<file path="config.mk">
export PLATFORM = ihp-sg13g2
export DESIGN_NAME = pin_deserializer
export DESIGN_NICKNAME = d
export VERILOG_FILES = /design/src/rtl/cnn_pkg.sv /design/src/rtl/pin_deserializer.sv
export SDC_FILE = /design/constraint.sdc
export NUM_CORES = 1
export LEC_CHECK = 0
export BUFFER_PORTS_ARGS = -buffer_cell sg13g2_buf_2
export CAP_MARGIN = 25
export CORE_UTILIZATION = 38
export CTS_CLUSTER_DIAMETER = 150
export DETAILED_ROUTE_END_ITERATION = 6
export MAX_ROUTING_LAYER = Metal4
export SLEW_MARGIN = 0
export SYNTH_ARGS = -nofsm -noshare
export SYNTH_HDL_FRONTEND = slang
export SYNTH_SLANG_ARGS = --single-unit
</file>
<file path="constraint.sdc">
create_clock -name clk -period 1.2 [get_ports clk]
set_input_delay 0 -clock clk [delete_from_list [all_inputs] [get_ports clk]]
set_output_delay 0 -clock clk [all_outputs]
set_load 0.02 [all_outputs]
</file>
<file path="src/rtl/cnn_pkg.sv">
// rtl/cnn_pkg.sv - shared feature word/vector types and deserializer FSM states
package cnn_pkg;

    localparam int FEATURE_WIDTH  = 16;
    localparam int FEATURES_DEPTH = 6;
    localparam int IDX_W          = (FEATURES_DEPTH > 1) ? $clog2(FEATURES_DEPTH) : 1;

    typedef logic signed [FEATURE_WIDTH-1:0] feature_t;
    typedef feature_t [0:FEATURES_DEPTH-1]   feature_vec_t;

    typedef enum logic {
        FILL  = 1'b0,
        STALL = 1'b1
    } state_e;

endpackage

</file>
<file path="src/rtl/pin_deserializer.sv">
// rtl/pin_deserializer.sv - assembles narrow pin words into parallel feature vectors
module pin_deserializer
    import cnn_pkg::*;
(
    input  logic     clk,
    input  logic     rst_n,
    input  logic     pin_valid,
    input  feature_t pin_data,
    input  logic     pin_last,
    output logic     pin_ready,
    output logic     features_valid,
    output feature_t features_out [0:FEATURES_DEPTH-1],
    input  logic     features_ready,
    output logic     short_frame
);

    state_e       state_q, state_d;
    logic [IDX_W-1:0] idx_q, idx_d;
    feature_vec_t asm_q, asm_d;
    feature_vec_t out_q, out_d;
    logic         fvalid_q, fvalid_d;
    logic         held_short_q, held_short_d;
    logic         short_q, short_d;

    feature_vec_t cand_vec;
    logic         beat;
    logic         last_lane;
    logic         done;
    logic         is_short;
    logic         out_free;

    // Ready depends only on registered state, so no path from features_ready.
    assign pin_ready      = (state_q == FILL);
    assign features_valid = fvalid_q;
    assign short_frame    = short_q;

    for (genvar g = 0; g < FEATURES_DEPTH; g++) begin : g_out
        assign features_out[g] = out_q[g];
    end

    assign beat      = pin_valid & pin_ready;
    assign last_lane = (idx_q == IDX_W'(FEATURES_DEPTH - 1));
    assign done      = beat & (last_lane | pin_last);
    assign is_short  = pin_last & ~last_lane;
    assign out_free  = ~fvalid_q | features_ready;

    // Current assembly with the incoming word at idx and all higher lanes cleared.
    always_comb begin
        cand_vec = '0;
        for (int j = 0; j < FEATURES_DEPTH; j++) begin
            if (j < int'(idx_q)) begin
                cand_vec[j] = asm_q[j];
            end else if (j == int'(idx_q)) begin
                cand_vec[j] = pin_data;
            end else begin
                cand_vec[j] = '0;
            end
        end
    end

    always_comb begin
        state_d      = state_q;
        idx_d        = idx_q;
        asm_d        = asm_q;
        out_d        = out_q;
        fvalid_d     = fvalid_q;
        held_short_d = held_short_q;
        short_d      = 1'b0;

        case (state_q)
            FILL: begin
                if (fvalid_q && features_ready) begin
                    fvalid_d = 1'b0;
                end
                if (beat) begin
                    asm_d = cand_vec;
                    idx_d = done ? '0 : idx_q + 1'b1;
                end
                if (done) begin
                    if (out_free) begin
                        out_d    = cand_vec;
                        fvalid_d = 1'b1;
                        short_d  = is_short;
                    end else begin
                        held_short_d = is_short;
                        state_d      = STALL;
                    end
                end
            end
            STALL: begin
                if (features_ready && fvalid_q) begin
                    out_d    = asm_q;
                    fvalid_d = 1'b1;
                    short_d  = held_short_q;
                    idx_d    = '0;
                    state_d  = FILL;
                end
            end
            default: begin
                state_d = FILL;
                idx_d   = '0;
            end
        endcase
    end

    always_ff @(posedge clk or negedge rst_n) begin
        if (!rst_n) begin
            state_q      <= FILL;
            idx_q        <= '0;
            asm_q        <= '0;
            out_q        <= '0;
            fvalid_q     <= 1'b0;
            held_short_q <= 1'b0;
            short_q      <= 1'b0;
        end else begin
            state_q      <= state_d;
            idx_q        <= idx_d;
            asm_q        <= asm_d;
            out_q        <= out_d;
            fvalid_q     <= fvalid_d;
            held_short_q <= held_short_d;
            short_q      <= short_d;
        end
    end

endmodule

</file>
==> results of run 1 <==
[synthesized netlist by cell type, drive strengths merged]
master,number,share of area
dfrbpq,199,0.59
a21oi,134,0.073
nor2,114,0.050
nand2,102,0.045
buf,95,0.052
o21ai,86,0.047
a22oi,81,0.053
inv,55,0.018
mux2,33,0.036
nand3,22,0.012
nor2b,18,0.0099
nor3,4,0.0031
or2,4,0.0022
a21o,3,0.0023
nor4,3,0.0033
nand2b,2,0.0011
a221oi,1,0.00088
nand3b,1,0.00077
or3,1,0.00077
[critical path, stage by stage, from the launching register on]
cell	delay, ns
dfrbpq_2	0.21
nand2b_1	0.12
a221oi_1	0.20
buf_2	0.15
buf_16	0.09
buf_16	0.07
buf_2	0.09
nor2_1	0.05
a21oi_1	0.08
[metal layers]
layer	vias up	track usage
Metal3	141	0.1440
Metal5	-	-
Metal4	0	0
Metal2	3656	0.1816
Metal1	4051	-
[report_power, final]
| part | internal (µW) | switching, µW |
|---|---|---|
| clock network | 3970 | 2020 |
| logic | 2830 | 3730 |
| registers | 11800 | 691 |
[repair_timing]
action / 4_1_cts / 5_1_grt
gates resized for setup: 5 / 69
pin swaps: 1 / 7
setup buffers: 1 / 12
hold buffers: 20 / 0
setup endpoints to repair: 86 / 143
endpoints found under the hold margin: 88 / 0
[registers in the layout (all words and copies together), names as in the netlist]
| signal | count |
|---|---|
| asm_q | 96 |
| features_out | 96 |
| features_valid | 1 |
| held_short_q | 1 |
| idx_q | 3 |
| short_frame | 1 |
| state_q | 1 |
[path summary, 6_finish.rpt]
kind	startpoint	endpoint	slack [ns]
setup / recovery	state_q$_DFF_PN0_	features_out[64]$_DFFE_PN0P_	0.009
hold / removal	rst_n	features_out[3]$_DFFE_PN0P_	0.26
setup reg to reg	state_q$_DFF_PN0_	features_out[64]$_DFFE_PN0P_	0.009
hold reg to reg	asm_q[71]$_DFFE_PN0P_	asm_q[71]$_DFFE_PN0P_	0.28
max in group asynchronous	rst_n	asm_q[75]$_DFFE_PN0P_	0.42
min in group clk	pin_data[7]	asm_q[55]$_DFFE_PN0P_	0.28
[stage by stage]
step                      setup TNS (ns)  hold slack [ns]  utilization
after floorplan                        0          0.09701            -
after detailed placement          -7.284           0.2579       0.4383
final                                  0           0.2647       0.4935
after global routing              -1.583           0.2654       0.4935
after global placement            -4.786           0.2570       0.4383
after CTS                              0           0.2633       0.4828
[cell families after synthesis]
logic type | count (synthesis)
AND/OR/NAND/NOR | 271
flip-flops | 199
buffers and inverters | 150
AO/OA/AOI/OAI | 305
multiplexers | 33
[layout make-up]
| class | count | area (µm²) |
|---|---|---|
| fill | 2394 | 21540 |
| timing repair buffer | 353 | 3707 |
| sequential | 199 | 9752 |
| clock buffer | 49 | 1504 |
| inverter | 55 | 299.4 |
| clock inverter | 7 | 38.10 |
| multi-input combinational | 609 | 5683 |
==> results.yml, run 1 <==
global_routing:
  gr-total-overflow: 0
  antenna_found_initial: 0
  grt_start_max_net_pins: 17
  grt_pass1_vias: 8266
  track_usage: 0.1114
  grt_pass1_wl_um: 55270
clocking:
  clk_pin_slew_ns: 0.03
  clkSinkCount: 199
  cts_buffer_depth: 3
  cts.root.buffer_cell: "buf_8"
  clk_latency_ns: 0.37
  ctsHtreeMaxLevel: 5
  numCtsBuffers: 49
  cts_tree: "built"
timing:
  setup-violations-final: 0
  clock_skew_ns: 0.004527
  fanout_violations: 1
  hold_viol: 0
  worst_slew_pin_slew_ns: 0.2155
  rsz0062_at_grt: "yes"
  fin_crit_sh: 0.9928
  report.final.slew_viol_count: 0
  fin_crit_ns: 1.191
  worst_slack_ns: 0.008633
  slew_headroom: 0.9141
  fmax_mhz: 839.4
setup_path:
  end_kind: "register"
  cp.arrival_ns: 1.43
  reg2reg_depth: 8
  path_class: "register to register"
  startpoint_type: "register"
  crit_required_ns: 1.44
  cp_max_fo: 8
logic_synthesis:
  yosysWarnings: 1
  synth-seq-cells: 199
  postSynthAreaPerCell_um2: 17.29
  synthXorXnorAreaFrac: 0
  ys_seq_area_frac: 0.5887
  yosys.area_share.simple: 0.1284
  synth_comb_area_leader: "compound AO/OA/AOI/OAI gates"
  synthCells: 958
  syn-cell-area_um2: 16560
  ys_types: 26
  synthMuxAreaShare: 0.03616
  synth_compound_area_frac: 0.1768
  syn_nets: 979
route:
  ant_nets: 0
  via_per_inst: 6.170
  wl_per_cell_um: 28.70
  wl_metal4_um: 689
  wl_metal3_um: 17720
  drc: 0
  wl_um: 36510
  top_layer: "Metal4"
  metal2_length_um: 18100
  first_pass_iters: 4
  drtIter0Drc: 394
  vias: 7848
placed_design:
  place_congestion: 0.6479
  numPortBuffers: 119
  dp_hpwl_um: 27400
  post-place-ws_ns: -0.1382
  placed_area_um2: 18640
  dp.cells: 1184
power:
  power.leakage_uw: 1.500
  power_density_nw_per_um2: 1195
  p_total_uw: 25070
  max-vdd-ir-drop_v: 0.02399
floorplanning:
  start_util: 0.3895
  ioPinCount: 120
  dieWidth_um: 243.8
  die_y_um: 243.8
  core-area_um2: 42520
  rows: 54
  nWellTaps: 0
  dieArea_um2: 59420
hold_path:
  hold_path_class: "input port to asynchronous set/reset pin"
flow_run:
  drv_cap: 0
final_layout:
  syn_to_final_growth_pct: 26.70
  layout_common_cells: "dfrbpq_1 (197), buf_2 (174), a21oi_1 (131)"
  antenna_cells: 0
  final_area_um2: 20980
  final_common_cell: "dfrbpq_1"
  drive_gt1_frac: 0.2248
  final_cells: 1272
  final_nets: 1288
status:
  failed_checks: "max-fanout violations"
  status: "finished with violations"
Note: power is estimated with default switching activity, not from simulation.
==> inputs of run 2 (changes only) <==
--- a/config.mk
+++ b/config.mk
@@ -11,6 +11,7 @@
 export CTS_CLUSTER_DIAMETER = 150
 export DETAILED_ROUTE_END_ITERATION = 6
 export MAX_ROUTING_LAYER = Metal4
+export PLACE_DENSITY_LB_ADDON = 0.25
 export SLEW_MARGIN = 0
 export SYNTH_ARGS = -nofsm -noshare
 export SYNTH_HDL_FRONTEND = slang
==> results.yml, run 2 (synthesis gave the netlist of run 1 again) <==
status:
  status: "finished with violations"
  failed_checks: "max-fanout violations"
setup_path:
  worstPathCellList: "nand2b_1, a221oi_1, buf_2, buf_8, buf_8, buf_8, mux2_1"
  r2r_slack_ns: 0.05
  crit_required_ns: 1.45
  cp.arrival_ns: 1.40
  cp_common_cell: "buf_8"
  startpoint_type: "register"
  reg2reg_depth: 7
  path_class: "register to register"
  end_kind: "register"
  rr_endpoint: "features_out[18]$_DFFE_PN0P_"
  cp_max_fo: 8
  r2r_start: "state_q$_DFF_PN0_"
  critPathMaxStageDelay_ns: 0.20
  slowest_stage: "dfrbpq_2"
global_routing:
  grt_pass1_wl_um: 55830
  grt_start_max_net_pins: 17
  antenna_found_initial: 0
  gr-total-overflow: 0
  grt_pass1_vias: 8165
  track_usage: 0.1130
timing:
  fin_crit_sh: 0.9608
  setup_tns_ns: 0
  fanout_violations: 1
  fmax_mhz: 867.3
  report.final.slew_viol_count: 0
  worst_slew_pin_slew_ns: 0.2437
  slew_headroom: 0.9028
  setup-violations-final: 0
  hold_viol: 0
  rsz0062_at_grt: "yes"
  fin_crit_ns: 1.153
  clock_skew_ns: 0.006258
placed_design:
  place_congestion: 0.6569
  dp.cells: 1196
  dp_hpwl_um: 27650
  numPortBuffers: 119
route:
  via_per_inst: 6.044
  drc: 0
  wl_per_cell_um: 28.74
  wl_um: 36670
  drtIter0Drc: 319
  first_pass_iters: 4
  vias: 7712
  ant_nets: 0
clocking:
  numCtsBuffers: 49
  clk_pin_slew_ns: 0.03
  cts_tree: "built"
  clk_latency_ns: 0.37
  cts_buffer_depth: 3
  cts.root.buffer_cell: "buf_8"
  clkSinkCount: 199
  ctsHtreeMaxLevel: 5
floorplanning:
  dieArea_um2: 59420
  dieWidth_um: 243.8
  core-area_um2: 42520
  ioPinCount: 120
  die_y_um: 243.8
  rows: 54
  start_util: 0.3895
  nWellTaps: 0
power:
  p_total_uw: 25160
  power_density_nw_per_um2: 1201
  max-vdd-ir-drop_v: 0.01644
  power.leakage_uw: 1.498
final_layout:
  final_nets: 1292
  final_cells: 1276
  final_common_cell: "dfrbpq_1"
  final_core_util: 0.4927
  layout_common_cells: "dfrbpq_1 (197), buf_2 (162), a21oi_1 (134)"
  drive_gt1_frac: 0.2124
  antenna_cells: 0
  syn_to_final_growth_pct: 26.49
flow_run:
  drv_cap: 0
hold_path:
  hold_path_class: "input port to asynchronous set/reset pin"
==> run 2: cell count changes in the layout (fill, tap and decap cells not counted) <==
cell and change:
a21o_1 +1, a21o_2 -1, a21oi_1 +3, a21oi_2 -3
buf_1 +15, buf_16 -2, buf_2 -12, buf_8 +4
dlygate4sd3_1 -1, nand2_1 +1, nand2_2 -1
==> run 2: worst max-delay path by stage <==
stage / from / end / slack, ns / cells after the start
2_1_floorplan: features_valid$_DFFE_PN0P_ / features_out[21]$_DFFE_PN0P_ / 0.07 / 6
3_3_place_gp: idx_q[1]$_DFFE_PN0P_ / features_out[80]$_DFFE_PN0P_ / -0.08 / 7
3_5_place_dp: idx_q[1]$_DFFE_PN0P_ / features_out[86]$_DFFE_PN0P_ / -0.12 / 7
4_1_cts: state_q$_DFF_PN0_ / features_out[66]$_DFFE_PN0P_ / 0.004 / 8
5_1_grt: idx_q[1]$_DFFE_PN0P_ / features_out[18]$_DFFE_PN0P_ / -0.003 / 7
6_report: state_q$_DFF_PN0_ / features_out[18]$_DFFE_PN0P_ / 0.05 / 7
==> run 2: layout make-up <==
cell class	instances	area (µm²)
fillers	2416	21570
flip-flops and latches	199	9752
multi-input cells	609	5661
repair buffers	357	3694
clock buffers	49	1504
inverters	55	299.4
clock inverters	7	38.10
==> run 2: critical path: cells and delay by family, from the launching register on <==
kind                   cells  cell delay (ns)
and+or+nand+nor            1             0.10
buffers and inverters      4             0.38
DFF                        1             0.20
AOI/OAI and AO/OA          1             0.18
muxes                      1             0.16
==> run 2: routing by layer <==
metal / vias to the layer above / track usage / wire length, µm
Metal5: - / - / 0
Metal4: 0 / 0.001832 / 804
Metal3: 104 / 0.1483 / 18240
Metal2: 3557 / 0.1795 / 17630
Metal1: 4051 / - / -
==> run 2: stage by stage <==
| step | cell area (µm²) | worst slack, ns | hold slack, ns |
|---|---|---|---|
| after floorplan | 16560 | 0.06684 | 0.09701 |
| after detailed placement | 18830 | -0.1201 | 0.2566 |
| final | 20950 | 0.04701 | 0.06784 |
| after global routing | 20950 | -0.003198 | 0.07234 |
| after CTS | 20700 | 0.003852 | 0.07791 |
| after global placement | 18820 | -0.08134 | 0.2563 |
==> run 2: repair_timing <==
item / in CTS / in global routing
hold endpoints to repair: 75 / 0
pin swaps: 1 / 7
gates resized for setup: 2 / 49
endpoints found under the setup margin: 84 / 129
hold buffers: 19 / 0
setup buffers: 2 / 3
==> run 2: power breakdown <==
part | internal [µW] | total [µW] | switching, µW
clock network | 3970 | 6000 | 2020
registers | 11800 | 12500 | 695
logic | 2960 | 6640 | 3680
total | 18800 | 25200 | 6390
==> inputs of run 3 (changes only) <==
--- a/config.mk
+++ b/config.mk
@@ -8,8 +8,10 @@
 export BUFFER_PORTS_ARGS = -buffer_cell sg13g2_buf_2
 export CAP_MARGIN = 25
 export CORE_UTILIZATION = 38
+export CTS_BUF_LIST = sg13g2_buf_2 sg13g2_buf_4 sg13g2_buf_8
 export CTS_CLUSTER_DIAMETER = 150
 export DETAILED_ROUTE_END_ITERATION = 6
+export HOLD_SLACK_MARGIN = 0.05
 export MAX_ROUTING_LAYER = Metal4
 export PLACE_DENSITY_LB_ADDON = 0.25
 export SLEW_MARGIN = 0
==> constraint.sdc (replaced) <==
create_clock -name clk -period 1.1 [get_ports clk]
set_input_delay 0 -clock clk [delete_from_list [all_inputs] [get_ports clk]]
set_output_delay 0 -clock clk [all_outputs]
set_load 0.02 [all_outputs]
==> results.yml, run 3 (synthesis gave the netlist of run 1 again) <==
final_layout:
  antenna_cells: 0
  final_nets: 1346
  syn_to_final_growth_pct: 39.10
  layout_common_cells: "dfrbpq_1 (195), buf_2 (155), buf_1 (132)"
  fillCellCount: 2344
  final_area_um2: 23040
  final_cells: 1330
  drive_gt1_frac: 0.3263
  final_common_cell: "dfrbpq_1"
setup_path:
  path_class: "register to register"
  startpoint_type: "register"
  cp_max_fo: 4
  end_kind: "register"
  cp.arrival_ns: 1.41
  crit_start: "idx_q[1]$_DFFE_PN0P_"
  r2r_start: "idx_q[1]$_DFFE_PN0P_"
  crit_required_ns: 1.29
clocking:
  cts.root.buffer_cell: "buf_8"
  clkSinkCount: 199
  numCtsBuffers: 49
  ctsHtreeMaxLevel: 5
  clk_latency_ns: 0.31
  clk_pin_slew_ns: 0.03
  cts_tree: "built"
  cts_buffer_depth: 3
route:
  drc: 0
  drtIter0Drc: 414
  wl_metal4_um: 708
  wl_metal3_um: 18420
  via_per_inst: 5.986
  wl_per_cell_um: 28.95
  top_layer: "Metal4"
  metal2_length_um: 19370
  first_pass_iters: 4
  ant_nets: 0
  vias: 7962
  wl_um: 38500
status:
  failed_checks: "max-fanout violations, negative setup slack"
  status: "finished with violations"
timing:
  clock_skew_ns: 0.007791
  slew_headroom: 0.9037
  setup-violations-final: 96
  fmax_mhz: 819.6
  hold_viol: 0
  holdWs_ns: 0.07123
  worst_slack_ns: -0.1200
  fin_crit_sh: 1.109
  report.final.slew_viol_count: 0
  fin_crit_ns: 1.220
  worst_slew_pin_slew_ns: 0.2415
  fanout_violations: 1
  rsz0062_at_grt: "yes"
hold_path:
  hold_start: "pin_last"
  hold_path_class: "input port to register"
global_routing:
  track_usage: 0.1158
  grt_start_max_net_pins: 17
  gr-total-overflow: 0
  antenna_found_initial: 0
  grt_pass1_vias: 8466
  grt_pass1_wl_um: 57410
placed_design:
  dp_hpwl_um: 27960
  numPortBuffers: 119
  place_congestion: 0.6448
  post-place-ws_ns: -0.2812
  placed_area_um2: 19410
  dp.cells: 1227
floorplanning:
  dieWidth_um: 243.8
  die_y_um: 243.8
  ioPinCount: 120
  rows: 54
  core-area_um2: 42520
  nWellTaps: 0
  start_util: 0.3895
  dieArea_um2: 59420
flow_run:
  drv_cap: 0
power:
  power.leakage_uw: 1.413
  p_total_uw: 28030
  power_density_nw_per_um2: 1217
  max-vdd-ir-drop_v: 0.01783
-- run 3: changes by cell type in the layout (fill, tap and decap cells not counted), moves of 5 or more --
cell     delta
a21oi_2    +54
nor2_2     +56
buf_8      +34
buf_1       +5
buf_2       -7
buf_16     +16
a21oi_1    -54
buf_4       +7
nor2_1     -56
-- run 3: layout make-up --
cell class	count	area, µm²	share of cell area
Inverter	55	299.4	0.01300
Clock inverter	7	38.10	0.001654
Clock buffer	49	1156	0.05017
Sequential cell	199	9756	0.4235
Timing Repair Buffer	411	5628	0.2443
Multi-Input combinational cell	609	6160	0.2674
-- run 3: per-stage QoR --
step / utilization / TNS, ns
after floorplan: - / 0
after global placement: 0.4560 / -3.036
after detailed placement: 0.4563 / -8.274
after CTS: 0.5137 / -2.498
after global routing: 0.5418 / -13.48
final: 0.5418 / -4.959
-- run 3: timing repair --
item / CTS / global route
endpoints found under the setup margin: 128 / 159
resized for setup: 104 / 148
hold buffers: 18 / 0
setup buffers: 15 / 18
hold endpoints to repair: 67 / 0
pin swaps: 8 / 42
-- run 3: power breakdown --
part | internal, µW | total, µW | switching (µW)
combinational | 4380 | 8930 | 4550
sequential | 12900 | 13800 | 862
clock | 3280 | 5330 | 2040
-- run 3: final timing paths --
| check | to | cells after the start | slack (ns) |
|---|---|---|---|
| worst max-delay path | features_out[28]$_DFFE_PN0P_ | 7 | -0.12 |
| worst min-delay path | held_short_q$_DFFE_PN0P_ | 4 | 0.07 |
| worst max register to register | features_out[28]$_DFFE_PN0P_ | 7 | -0.12 |
| worst min register to register | asm_q[40]$_DFFE_PN0P_ | 2 | 0.28 |
| max in group asynchronous | features_out[59]$_DFFE_PN0P_ | 4 | 0.30 |
| min in group asynchronous | features_out[83]$_DFFE_PN0P_ | 2 | 0.31 |
-- run 3: routing by layer --
metal	up-vias	track usage
Metal1	4172	-
Metal2	3668	0.1895
Metal3	122	0.1484
Metal4	0	0.0008060
Metal5	-	-
-- run 3: critical path, stage by stage (launching register included) --
cell,delay [ns]
dfrbpq_1,0.18
nand3b_1,0.15
a221oi_1,0.20
buf_2,0.16
buf_8,0.10
buf_16,0.08
buf_16,0.07
mux2_1,0.15
